**config.mk**
```make
export PLATFORM = ihp-sg13g2
export DESIGN_NAME = conv_layer_sequencer
export DESIGN_NICKNAME = d
export VERILOG_FILES = /design/src/rtl/conv_layer_sequencer.sv
export SDC_FILE = /design/constraint.sdc
export NUM_CORES = 1
export LEC_CHECK = 0
export BUFFER_PORTS_ARGS = -buffer_cell sg13g2_buf_2
export CORE_UTILIZATION = 35
export CTS_CLUSTER_DIAMETER = 200
export DETAILED_ROUTE_END_ITERATION = 12
export GPL_TIMING_DRIVEN = 0
export PLACE_DENSITY = 0.59
export SYNTH_ARGS = -nofsm -noshare
export SYNTH_HDL_FRONTEND = slang
export SYNTH_SLANG_ARGS = --single-unit
```
**constraint.sdc**
```tcl
create_clock -name clk_i -period 1.6 [get_ports clk_i]
set_clock_uncertainty 0.2 [all_clocks]
set_input_delay 0.08 -clock clk_i [delete_from_list [all_inputs] [get_ports clk_i]]
set_output_delay 0.08 -clock clk_i [all_outputs]
set_load 0.02 [all_outputs]
```
**src/rtl/conv_layer_sequencer.sv**
```systemverilog
// Buffers one input frame, starts a bank of conv units, replays the frame to them in lockstep,
// then gathers every unit's result into one layer word offered downstream via valid/yumi.
module conv_layer_sequencer #(
    parameter int NUM_CONV           = 4,
    parameter int INPUT_LAYER_HEIGHT = 4,
    parameter int KERNEL_WIDTH       = 2,
    parameter int OUT_HEIGHT         = 2,
    parameter int WORD_SIZE          = 16
) (
    input  logic                                   clk_i,
    input  logic                                   reset_n_i,
    input  logic                                   valid_i,
    output logic                                   ready_o,
    input  logic [WORD_SIZE-1:0]                   data_i,
    output logic                                   conv_start_o,
    output logic [NUM_CONV-1:0]                    conv_valid_o,
    input  logic [NUM_CONV-1:0]                    conv_ready_i,
    output logic [WORD_SIZE-1:0]                   conv_data_o,
    input  logic [NUM_CONV-1:0]                    conv_done_i,
    output logic [NUM_CONV-1:0]                    conv_yumi_o,
    input  logic [NUM_CONV*OUT_HEIGHT*WORD_SIZE-1:0] conv_data_i,
    output logic                                   valid_o,
    input  logic                                   yumi_i,
    output logic [NUM_CONV*OUT_HEIGHT*WORD_SIZE-1:0] data_o
);

    localparam int FRAME_LEN = INPUT_LAYER_HEIGHT * KERNEL_WIDTH;
    localparam int IDX_W     = $clog2(FRAME_LEN + 1);
    localparam int ADDR_W    = (FRAME_LEN > 1) ? $clog2(FRAME_LEN) : 1;
    localparam int LANE_W    = OUT_HEIGHT * WORD_SIZE;

    typedef enum logic [2:0] {eLOAD, eSTART, eFEED, eWAIT, eOUT} state_t;

    state_t                          r_state;
    logic [IDX_W-1:0]                r_idx;
    logic [WORD_SIZE-1:0]            r_buf [FRAME_LEN];
    logic [NUM_CONV-1:0]             r_mask;
    logic [NUM_CONV*LANE_W-1:0]      r_data;
    logic                            r_ready;
    logic                            r_start;
    logic                            r_valid;

    logic                            w_all_rdy;
    logic                            w_last;
    logic [NUM_CONV-1:0]             w_yumi;
    logic [NUM_CONV-1:0]             w_mask_nxt;

    assign w_all_rdy  = &conv_ready_i;
    assign w_last     = (r_idx == IDX_W'(FRAME_LEN - 1));
    // Only lanes not yet captured are consumed; repeated done from a finished lane is ignored.
    assign w_yumi     = (r_state == eWAIT) ? (conv_done_i & ~r_mask) : '0;
    assign w_mask_nxt = r_mask | w_yumi;

    assign ready_o      = r_ready;
    assign conv_start_o = r_start;
    assign valid_o      = r_valid;
    assign data_o       = r_data;
    assign conv_yumi_o  = w_yumi;
    assign conv_valid_o = {NUM_CONV{(r_state == eFEED) && w_all_rdy}};
    assign conv_data_o  = r_buf[r_idx[ADDR_W-1:0]];

    always_ff @(posedge clk_i or negedge reset_n_i) begin
        if (!reset_n_i) begin
            r_state <= eLOAD;
            r_idx   <= '0;
            r_mask  <= '0;
            r_data  <= '0;
            r_ready <= 1'b1;
            r_start <= 1'b0;
            r_valid <= 1'b0;
            for (int i = 0; i < FRAME_LEN; i++) r_buf[i] <= '0;
        end else begin
            case (r_state)
                eLOAD: begin
                    if (valid_i && r_ready) begin
                        r_buf[r_idx[ADDR_W-1:0]] <= data_i;
                        if (w_last) begin
                            r_idx   <= '0;
                            r_ready <= 1'b0;
                            r_start <= 1'b1;
                            r_state <= eSTART;
                        end else begin
                            r_idx <= r_idx + 1'b1;
                        end
                    end
                end
                eSTART: begin
                    r_start <= 1'b0;
                    r_state <= eFEED;
                end
                // A single lagging unit stalls the whole bank so every unit sees identical words.
                eFEED: begin
                    if (w_all_rdy) begin
                        if (w_last) begin
                            r_idx   <= '0;
                            r_state <= eWAIT;
                        end else begin
                            r_idx <= r_idx + 1'b1;
                        end
                    end
                end
                eWAIT: begin
                    for (int k = 0; k < NUM_CONV; k++) begin
                        if (w_yumi[k]) r_data[k*LANE_W +: LANE_W] <= conv_data_i[k*LANE_W +: LANE_W];
                    end
                    r_mask <= w_mask_nxt;
                    if (&w_mask_nxt) begin
                        r_valid <= 1'b1;
                        r_state <= eOUT;
                    end
                end
                eOUT: begin
                    if (yumi_i) begin
                        r_mask  <= '0;
                        r_idx   <= '0;
                        r_valid <= 1'b0;
                        r_ready <= 1'b1;
                        r_state <= eLOAD;
                    end
                end
                default: begin
                    r_state <= eLOAD;
                    r_ready <= 1'b1;
                    r_start <= 1'b0;
                    r_valid <= 1'b0;
                end
            endcase
        end
    end

endmodule

```
==> results of run 1 <==
## sequential cells by signal (all words and copies together), names as in the netlist
register,cells
valid_o,1
data_o,128
r_buf,128
ready_o,1
conv_start_o,1
r_mask,4
r_state,3
r_idx,4
## power by group through the flow
stage               Combinational (uW)  Sequential (uW)  Clock, uW
CTS                               7880            14100       6140
floorplan                         3300            14800          0
detailed placement                6950            14100          0
global placement                  6820            14200          0
global route                      8540            14400       6400
finish                            8050            14200       6110
## layout make-up
class                      instances  share of cell area
clock buffer                      49              0.0665
clock inverter                     1            0.000238
timing repair buffer             589               0.231
sequential                       270               0.434
buffer                            67              0.0357
inverter                          11             0.00208
multi-input combinational        432               0.230
## stage by stage
| stage | worst slack (ns) | utilization |
|---|---|---|
| floorplan | 0.224 | - |
| global placement | -2.41 | 0.401 |
| detailed placement | -0.544 | 0.411 |
| CTS | -0.0963 | 0.506 |
| global route | -0.180 | 0.515 |
| finish | -0.0397 | 0.515 |
## cell families after synthesis
group	Yosys count	share of synthesized area
compound gates	50	0.0246
buf+inv	86	0.0432
flops	270	0.627
mux	293	0.264
simple gates	89	0.0410
## cells in the mapped netlist (2+ instances only)
cell type / number / share of area
nor2b_1: 4 / 0.0017
a221oi_1: 4 / 0.0028
or4_1: 2 / 0.0014
nand3_1: 10 / 0.0043
or2_1: 9 / 0.0039
buf_8: 7 / 0.0078
nor2b_2: 2 / 0.0012
nand2_1: 9 / 0.0031
nor4_2: 3 / 0.0031
nor4_1: 3 / 0.0015
buf_1: 29 / 0.010
nor3_1: 8 / 0.0034
a21oi_1: 10 / 0.0043
inv_1: 10 / 0.0026
nor2_2: 2 / 0.0010
a22oi_1: 25 / 0.013
and3_1: 3 / 0.0018
o21ai_1: 11 / 0.0047
dfrbpq_1: 270 / 0.63
and2_1: 6 / 0.0026
buf_4: 22 / 0.015
buf_2: 17 / 0.0073
nor2_1: 12 / 0.0041
nand2b_1: 11 / 0.0047
mux4_1: 13 / 0.023
mux2_1: 280 / 0.24
## path summary, 6_finish.rpt
path / end / slack [ns] / cells after the start
max in group asynchronous: r_buf[4] / 0.12 / 6
worst max register to register: r_buf[108] / -0.02 / 10
worst max-delay path: conv_data_o[11] / -0.04 / 8
worst min register to register: valid_o / 0.09 / 2
min in group asynchronous: r_buf[88] / 0.35 / 3
worst min-delay path: r_state[0] / -0.004 / 5
## what timing repair did
| action | 4_1_cts | 5_1_grt |
|---|---|---|
| endpoints found under the setup margin | 243 | 233 |
| cloned | 0 | 0 |
| hold endpoints to repair | 265 | 0 |
| hold buffers | 152 | 0 |
| resized for setup | 123 | 47 |
| setup buffers | 40 | 24 |
| pin swaps | 15 | 23 |
## critical path: stages, from the launching register on
cell and delay, ns:
dfrbpq_2 0.21, buf_16 0.09, buf_16 0.06, buf_1 0.12, mux2_1 0.19, a22oi_1 0.08, or2_1 0.09, nand3_1 0.10
buf_2 0.12
## per-layer routing
metal   part of all wire  GRT usage
Metal2              0.51      0.206
Metal3              0.47      0.142
Metal4             0.019    0.00131
Metal5            0.0011   0.000354
==> run summary, run 1 <==
Status - finished, violations left
Failing checks - hold timing, setup timing
Hpwl dp - 37.8 mm
Internal power - 21,500 uW
Initial drt markers - 426
Combinational share of power - 0.284
Top_reg_cell synth - dfrbpq_1
Metal2 wire length - 27.6 mm
# clock sinks - 270
Die H - 281 um
Final WL - 53.8 mm
Tmin final - 1.64 ns
WL/cell - 37.9 um
Most frequent cells in the layout - buf_2, mux2_1, dfrbpq_1, dlygate4sd3_1, buf_1
Synth Cell Area - 21,100 sq um
Largest net degree at the start of global routing - 9
Fill cells - 3,018
Ys Warns - 1
Vias in the first global route - 9,386
CTS root buf - buf_8
Vias - 8,513
Initial antenna violation count - 0
Hold path startpoint - conv_ready_i[2]
First-pass DRT Iterations - 4
DR WL Metal4 - 1.03 mm
Sw Ratio - 0.240
Netlist cell types - 32
FF/Latch Area - 13,200 sq um
Residual DRC - 0
Hold_ws - -0.00400 ns
RSZ-0062 raised after global routing - true
TNS Setup - -0.557 ns
GP Congestion - 0.470
I/O Buffers - 294
Share of cells above drive strength 1 - 0.333
Multi-input combinational cell area - 7030 sq um
Post-Layout Inst Area - 30,500 sq um
TAP cells - 0
Area delta synth->final - 44.5%
Clk network pwr share - 0.216
Total CTS buffers - 43
Final setup violation count - 36
Final hold violations - 1
Pwr Total - 28,400 uW
Ports - 311
Worst slew margin - 0.888
Rows - 64
Max Fanout on Critical Path - 5
Ant. Diodes - 0
Cell Pwr Density - 930 nW/um^2
GRT Total Usage - 0.0859
Post-synthesis register bit count - 270
Register clock-pin slew on the reported worst setup and hold paths - 0.03 ns
CP Class - reg2out
CP arrival - 1.36 ns
CTS tree - done
Crit path launch type - register
Worst hold-check path type - in2reg
Sequential-to-total area share from yosys stat - 0.627
Max-fanout violation count - 0
Initial Util - 0.356
Period utilization - 1.02
DP Area - 24,400 sq um
Fin nets - 1,570
CTS max path bufs - 3
Via-per-instance ratio - 6.00
Slew @ Worst Pin - 0.281 ns
FMAX - 0.610 GHz
DIE WIDTH - 281 um
Final worst setup slack - -0.0397 ns
Die footprint - 78,700 sq um
Required @ worst endpoint - 1.32 ns
Slew Limit Fails - 0
Register share of total power - 0.500
Mapped Cells - 788
Reg-to-reg critical path startpoint - r_state[1]
Net Switching - 6800 uW
Commonest non-fill, non-tap cell in the layout - buf_2
Routed length on Metal3 - 25.1 mm
# placed instances - 1,164
Worst setup path start - r_idx[1]
Post-Layout Cell Count - 1,419
Kind of end point of the critical path - output pin
Remaining antenna violation count - 0
Mapped Avg Cell Area - 26.8 sq um
Post-synth net total - 944
Max H-tree Level - 3
Grt ovf - 0
Max-cap violations - 0
LEAKAGE - 2.12 uW
VDD IR max - 0.0133 V
First-pass GRT wire length - 76.3 mm
Core area - 59,200 sq um
Clock latency on the worst-skew pair - 0.31 ns
No activity file was read; power rests on OpenSTA's default activity.
==> run 2, diff against run 1 <==
- clock period: 1.6 -> 2.07 ns (I/O delays scaled with it)
==> run 2 against run 1 <==
The run now ends clean. Sequential cell count stayed put. Worst hold slack improved by 0.010 ns. Sequential share of layout area rose by 1.9 points. Utilization is 2.2 points lower. First-iteration DRC count fell by 4.0%. Count of clock-buffer cells in the layout stayed put. Clock power decreased by 23%. Worst setup slack gained 0.18 ns. Largest cell class unchanged. Largest power group unchanged.
==> run summary, run 2 (synthesis results as in run 1) <==
Ant. Diodes - 0
Die footprint - 78,700 sq um
First-pass GRT wire length - 75.4 mm
Total CTS buffers - 43
Area delta synth->final - 38.2%
Ports - 311
Slew @ Worst Pin - 0.314 ns
Share of cells above drive strength 1 - 0.306
Worst r2r path cells - 11
LEAKAGE - 2.16 uW
Die H - 281 um
Most frequent cells in the layout - buf_2, mux2_1, dfrbpq_1, dlygate4sd3_1, buf_1
Vias in the first global route - 9,256
TAP cells - 0
Remaining antenna violation count - 0
Worst slew margin - 0.875
Crit-path slowest cell - buf_1
CP cell instances - buf_8 -> buf_1 -> or2_1 -> buf_4 -> nor3_2 -> buf_8 -> nand4_1 -> buf_4 -> buf_8 -> buf_1 -> mux2_1
Final worst setup slack - 0.136 ns
Fin nets - 1,528
GP Congestion - 0.470
Reg-to-reg critical path startpoint - r_state[1]
FMAX - 0.517 GHz
Rows - 64
Max-fanout violation count - 0
Slew Limit Fails - 0
Grt ovf - 0
Max-cap violations - 0
Final hold violations - 0
Pwr Total - 21,400 uW
CP arrival - 1.92 ns
Via-per-instance ratio - 6.03
VDD IR max - 0.0112 V
DIE WIDTH - 281 um
Status - finished, final reports clean
Kind of end point of the critical path - register
Max Fanout on Critical Path - 8
Core area - 59,200 sq um
CTS tree - done
Required @ worst endpoint - 2.06 ns
WL/cell - 38.4 um
Tmin final - 1.93 ns
Cell Pwr Density - 735 nW/um^2
Max H-tree Level - 3
Worst hold-check path type - in2async
Initial antenna violation count - 0
Period utilization - 0.934
GRT Total Usage - 0.0849
CP Class - reg2reg
Clock latency on the worst-skew pair - 0.31 ns
Commonest non-fill, non-tap cell in the layout - buf_2
Worst R2R Setup Slack - 0.14 ns
Residual DRC - 0
Final WL - 52.8 mm
# clock sinks - 270
CTS max path bufs - 3
Vias - 8,310
Largest net degree at the start of global routing - 9
Crit path launch type - register
CTS root buf - buf_8
RR Endpoint - r_buf[59]
Slowest cell delay on critical path - 0.23 ns
Initial Util - 0.356
Final setup violation count - 0
First-pass DRT Iterations - 4
CP most frequent cell - buf_8
RSZ-0062 raised after global routing - false
TNS Setup - 0 ns
Pre-CTS setup slack - -0.0870 ns
Initial drt markers - 409
I/O Buffers - 294
Register clock-pin slew on the reported worst setup and hold paths - 0.03 ns
Layout Utilization - 0.492
Hpwl dp - 37.8 mm
[run 2: changes by cell type in the layout (fill, tap and decap cells not counted), moves of 5 or more]
| cell | change |
|---|---|
| dfrbpq_2 | -5 |
| dlygate4sd3_1 | +7 |
| buf_8 | -13 |
| buf_1 | -14 |
| dfrbpq_1 | +5 |
| buf_16 | -21 |
[run 2: timing repair]
| action | in CTS | in global routing |
|---|---|---|
| resized for setup | 20 | 12 |
| endpoints found under the hold margin | 266 | 0 |
| setup endpoints to repair | 48 | 47 |
| setup buffers | 0 | 4 |
| pin swaps | 1 | 3 |
| hold buffers | 159 | 0 |
[run 2: layout make-up]
| type | count | area (sq um) |
|---|---|---|
| fill | 3101 | 30100 |
| clock inverter | 1 | 7.26 |
| inverter | 11 | 61.7 |
| multi-input combinational | 432 | 6960 |
| sequential | 270 | 13200 |
| clock buffer | 49 | 2030 |
| buffer | 75 | 864 |
| timing repair buffer | 539 | 6010 |
[run 2: per-layer routing]
metal	vias up	global-route usage	part of all wire	wire, um
Metal3	100	0.141	0.47	24800
Metal1	4229	-	-	-
Metal4	2	0.00164	0.021	1090
Metal5	-	0	0.00061	32
Metal2	3979	0.203	0.51	26900
[run 2: worst max path at each step]
stage,slack (ns),end,cells past startpoint,from
final,0.14,r_buf[59],11,r_state[1]
after global routing,0.01,conv_data_o[13],8,r_idx[0]
after CTS,0.007,r_buf[124],10,r_state[1]
after detailed placement,-0.09,conv_data_o[2],10,r_idx[1]
after global placement,-1.97,data_o[88],1,reset_n_i
after floorplan,0.69,r_buf[37],8,r_state[1]
[run 2: report_power, final]
group	internal (uW)	total (uW)	switching [uW]
clock	3120	4730	1610
sequential	10200	10900	740
combinational	3000	5770	2770
[run 2: through the flow]
step                instances  hold slack [ns]  cell area (sq um)
finish                   1377          0.00625              29200
global route             1377           0.0172              29200
CTS                      1373           0.0197              29100
detailed placement       1164           0.0880              24400
global placement         1082           0.0807              23800
floorplan                 788         0.000508              21100
[run 2: critical path, delay by kind of cell, from the launching register on]
kind,cells,cell delay [ns]
buffers and inverters,7,0.90
multiplexers,1,0.19
flip-flops,1,0.18
AND/OR/NAND/NOR,3,0.34
==> run 3, diff against run 2 <==
- ABC_AREA: default -> 1
==> run 3 against run 2 <==
Sequential power hardly changed. Global-route usage is 0.72 points higher. Synthesized cell count is 25% higher. Largest power group unchanged. Highest routed layer is now Metal4.
==> run summary, run 3 <==
Status - finished, final reports clean
Area delta synth->final - 39.1%
Final WL - 56.2 mm
DR WL Metal4 - 1.49 mm
Slew @ Worst Pin - 0.282 ns
CTS root buf - buf_8
Register clock-pin slew on the reported worst setup and hold paths - 0.03 ns
First-pass GRT wire length - 81.9 mm
GP Congestion - 0.496
Post-synth top area cell - dfrbpq_1
Crit path launch type - register
Largest net degree at the start of global routing - 9
Post-Layout Inst Area - 29,100 sq um
Synth area leaders - dfrbpq_1, mux2_1, o21ai_1
DIE WIDTH - 279 um
Ys Warns - 1
Worst slew margin - 0.888
Mapped Avg Cell Area - 21.2 sq um
Final hold violations - 0
Rows - 64
Mapped Cells - 984
Post-synthesis register bit count - 270
Post-synth net total - 1,140
Ant. Diodes - 0
Post-Layout Cell Count - 1,596
Final worst setup slack - 0.128 ns
Hpwl dp - 40.5 mm
Required @ worst endpoint - 1.77 ns
Sequential-to-total area share from yosys stat - 0.633
First-pass DRT Iterations - 4
Crit-path slowest cell - dfrbpq_1
Fill cells - 3,230
Setup repair bufs after CTS - 0
Synth Cell Area - 20,900 sq um
Commonest non-fill, non-tap cell in the layout - buf_2
Fin nets - 1,747
Slew Limit Fails - 0
# placed instances - 1,397
Final setup violation count - 0
Initial drt markers - 466
Max Used Layer - Metal4
Post-synthesis xor/xnor area fraction - 0
Metal2 wire length - 27.5 mm
Largest family of logic cells by synthesized area - multiplexers
Most frequent cell after synthesis - dfrbpq_1
Tmin final - 1.94 ns
Top post-synthesis cells by count - dfrbpq_1, nand2_1, o21ai_1
Max H-tree Level - 3
CTS max path bufs - 3
Netlist cell types - 23
DP Area - 24,400 sq um
LEAKAGE - 2.13 uW
Multi-input combinational cell area - 6660 sq um
Initial Util - 0.354
Core area - 59,000 sq um
Initial antenna violation count - 0
Most frequent cells in the layout - buf_2, dfrbpq_1, dlygate4sd3_1, nand2_1, o21ai_1
Die H - 279 um
CTS tree - done
GRT Total Usage - 0.0922
Max-fanout violation count - 0
Period utilization - 0.938
TNS Setup - 0 ns
Grt ovf - 0
VDD IR max - 0.0113 V
I/O Buffers - 310
Cell Pwr Density - 711 nW/um^2
Routed length on Metal3 - 27.2 mm
FF/Latch Area - 13,200 sq um
Slowest cell delay on critical path - 0.17 ns
CP Class - reg2out
Hold_ws - 0.0762 ns
Top_reg_cell synth - dfrbpq_1
Remaining antenna violation count - 0
Total CTS buffers - 43
FMAX - 0.515 GHz
Worst hold-check path type - in2reg
Share of cells above drive strength 1 - 0.283
CP arrival - 1.64 ns
Pre-CTS setup slack - 0.0440 ns
Max-cap violations - 0
Residual DRC - 0
RSZ-0062 raised after global routing - false
Multiplexer area fraction after synthesis - 0.115
Compound-cell area share of the yosys netlist - 0.0906
TAP cells - 0
Max Fanout on Critical Path - 8
Share of the synthesized area in the top cell type - 0.633
Ports - 311
Post-synthesis simple-gate area fraction - 0.113
Via-per-instance ratio - 6.03
# clock sinks - 270
Vias in the first global route - 10,447
Die footprint - 78,000 sq um
Vias - 9,622
Clock latency on the worst-skew pair - 0.31 ns
WL/cell - 35.2 um
CP cell instances - buf_4 -> buf_4 -> nand2_2 -> inv_1 -> buf_2 -> buf_2 -> buf_4 -> a22oi_1 -> nand2b_1 -> nand3_1 -> buf_2
Kind of end point of the critical path - output pin
-- run 3: stage by stage --
stage	util	total power (uW)
floorplan	-	13400
global placement	0.402	15400
detailed placement	0.414	15500
CTS	0.491	20500
global route	0.493	21400
finish	0.493	20700
-- run 3: where the power goes --
part	switching (uW)	internal, uW	total [uW]
Sequential	670	9910	10600
Clock	1610	3120	4730
Combinational	2980	2370	5340
Total	5260	15400	20700
-- run 3: logic make-up (layout without fill, tap and decap cells) --
kind of cell | after synthesis | after routing
simple gates | 286 | 286
mux | 132 | 132
compound gates | 197 | 197
flops | 270 | 270
buf+inv | 99 | 711
-- run 3: layer usage --
| layer | up-vias | global-route usage |
|---|---|---|
| Metal4 | 0 | 0.00442 |
| Metal3 | 180 | 0.157 |
| Metal2 | 4597 | 0.213 |
| Metal1 | 4845 | - |
| Metal5 | - | 0 |
-- run 3: timing repair --
action	CTS	global route
endpoints found under the setup margin	16	15
resized for setup	18	17
hold buffers	150	0
cloned	0	0
pin swaps	2	5
endpoints found under the hold margin	261	0
-- run 3: layout make-up --
class | instances | share of cell area
Buffer | 66 | 0.0286
Clock buffer | 49 | 0.0697
Clock inverter | 1 | 0.000250
Inverter | 32 | 0.00618
Multi-Input combinational cell | 615 | 0.229
Sequential cell | 270 | 0.455
Timing Repair Buffer | 563 | 0.211
-- run 3: path summary, 6_finish.rpt --
check	from	to	slack [ns]	depth (start not counted)
min reg2reg	r_buf[96]	r_buf[96]	0.09	2
min	valid_i	r_buf[61]	0.08	6
max in group asynchronous	reset_n_i	r_buf[1]	0.67	6
max	r_idx[0]	conv_data_o[12]	0.13	11
max reg2reg	r_state[1]	data_o[124]	0.29	8
min in group asynchronous	reset_n_i	r_buf[74]	0.17	3
-- run 3: worst max-delay path: cells and delay by family, from the launching register on --
family                 cells  cell delay (ns)
and+or+nand+nor            3             0.28
AOI/OAI and AO/OA          1             0.07
DFF                        1             0.17
buffers and inverters      7             0.80
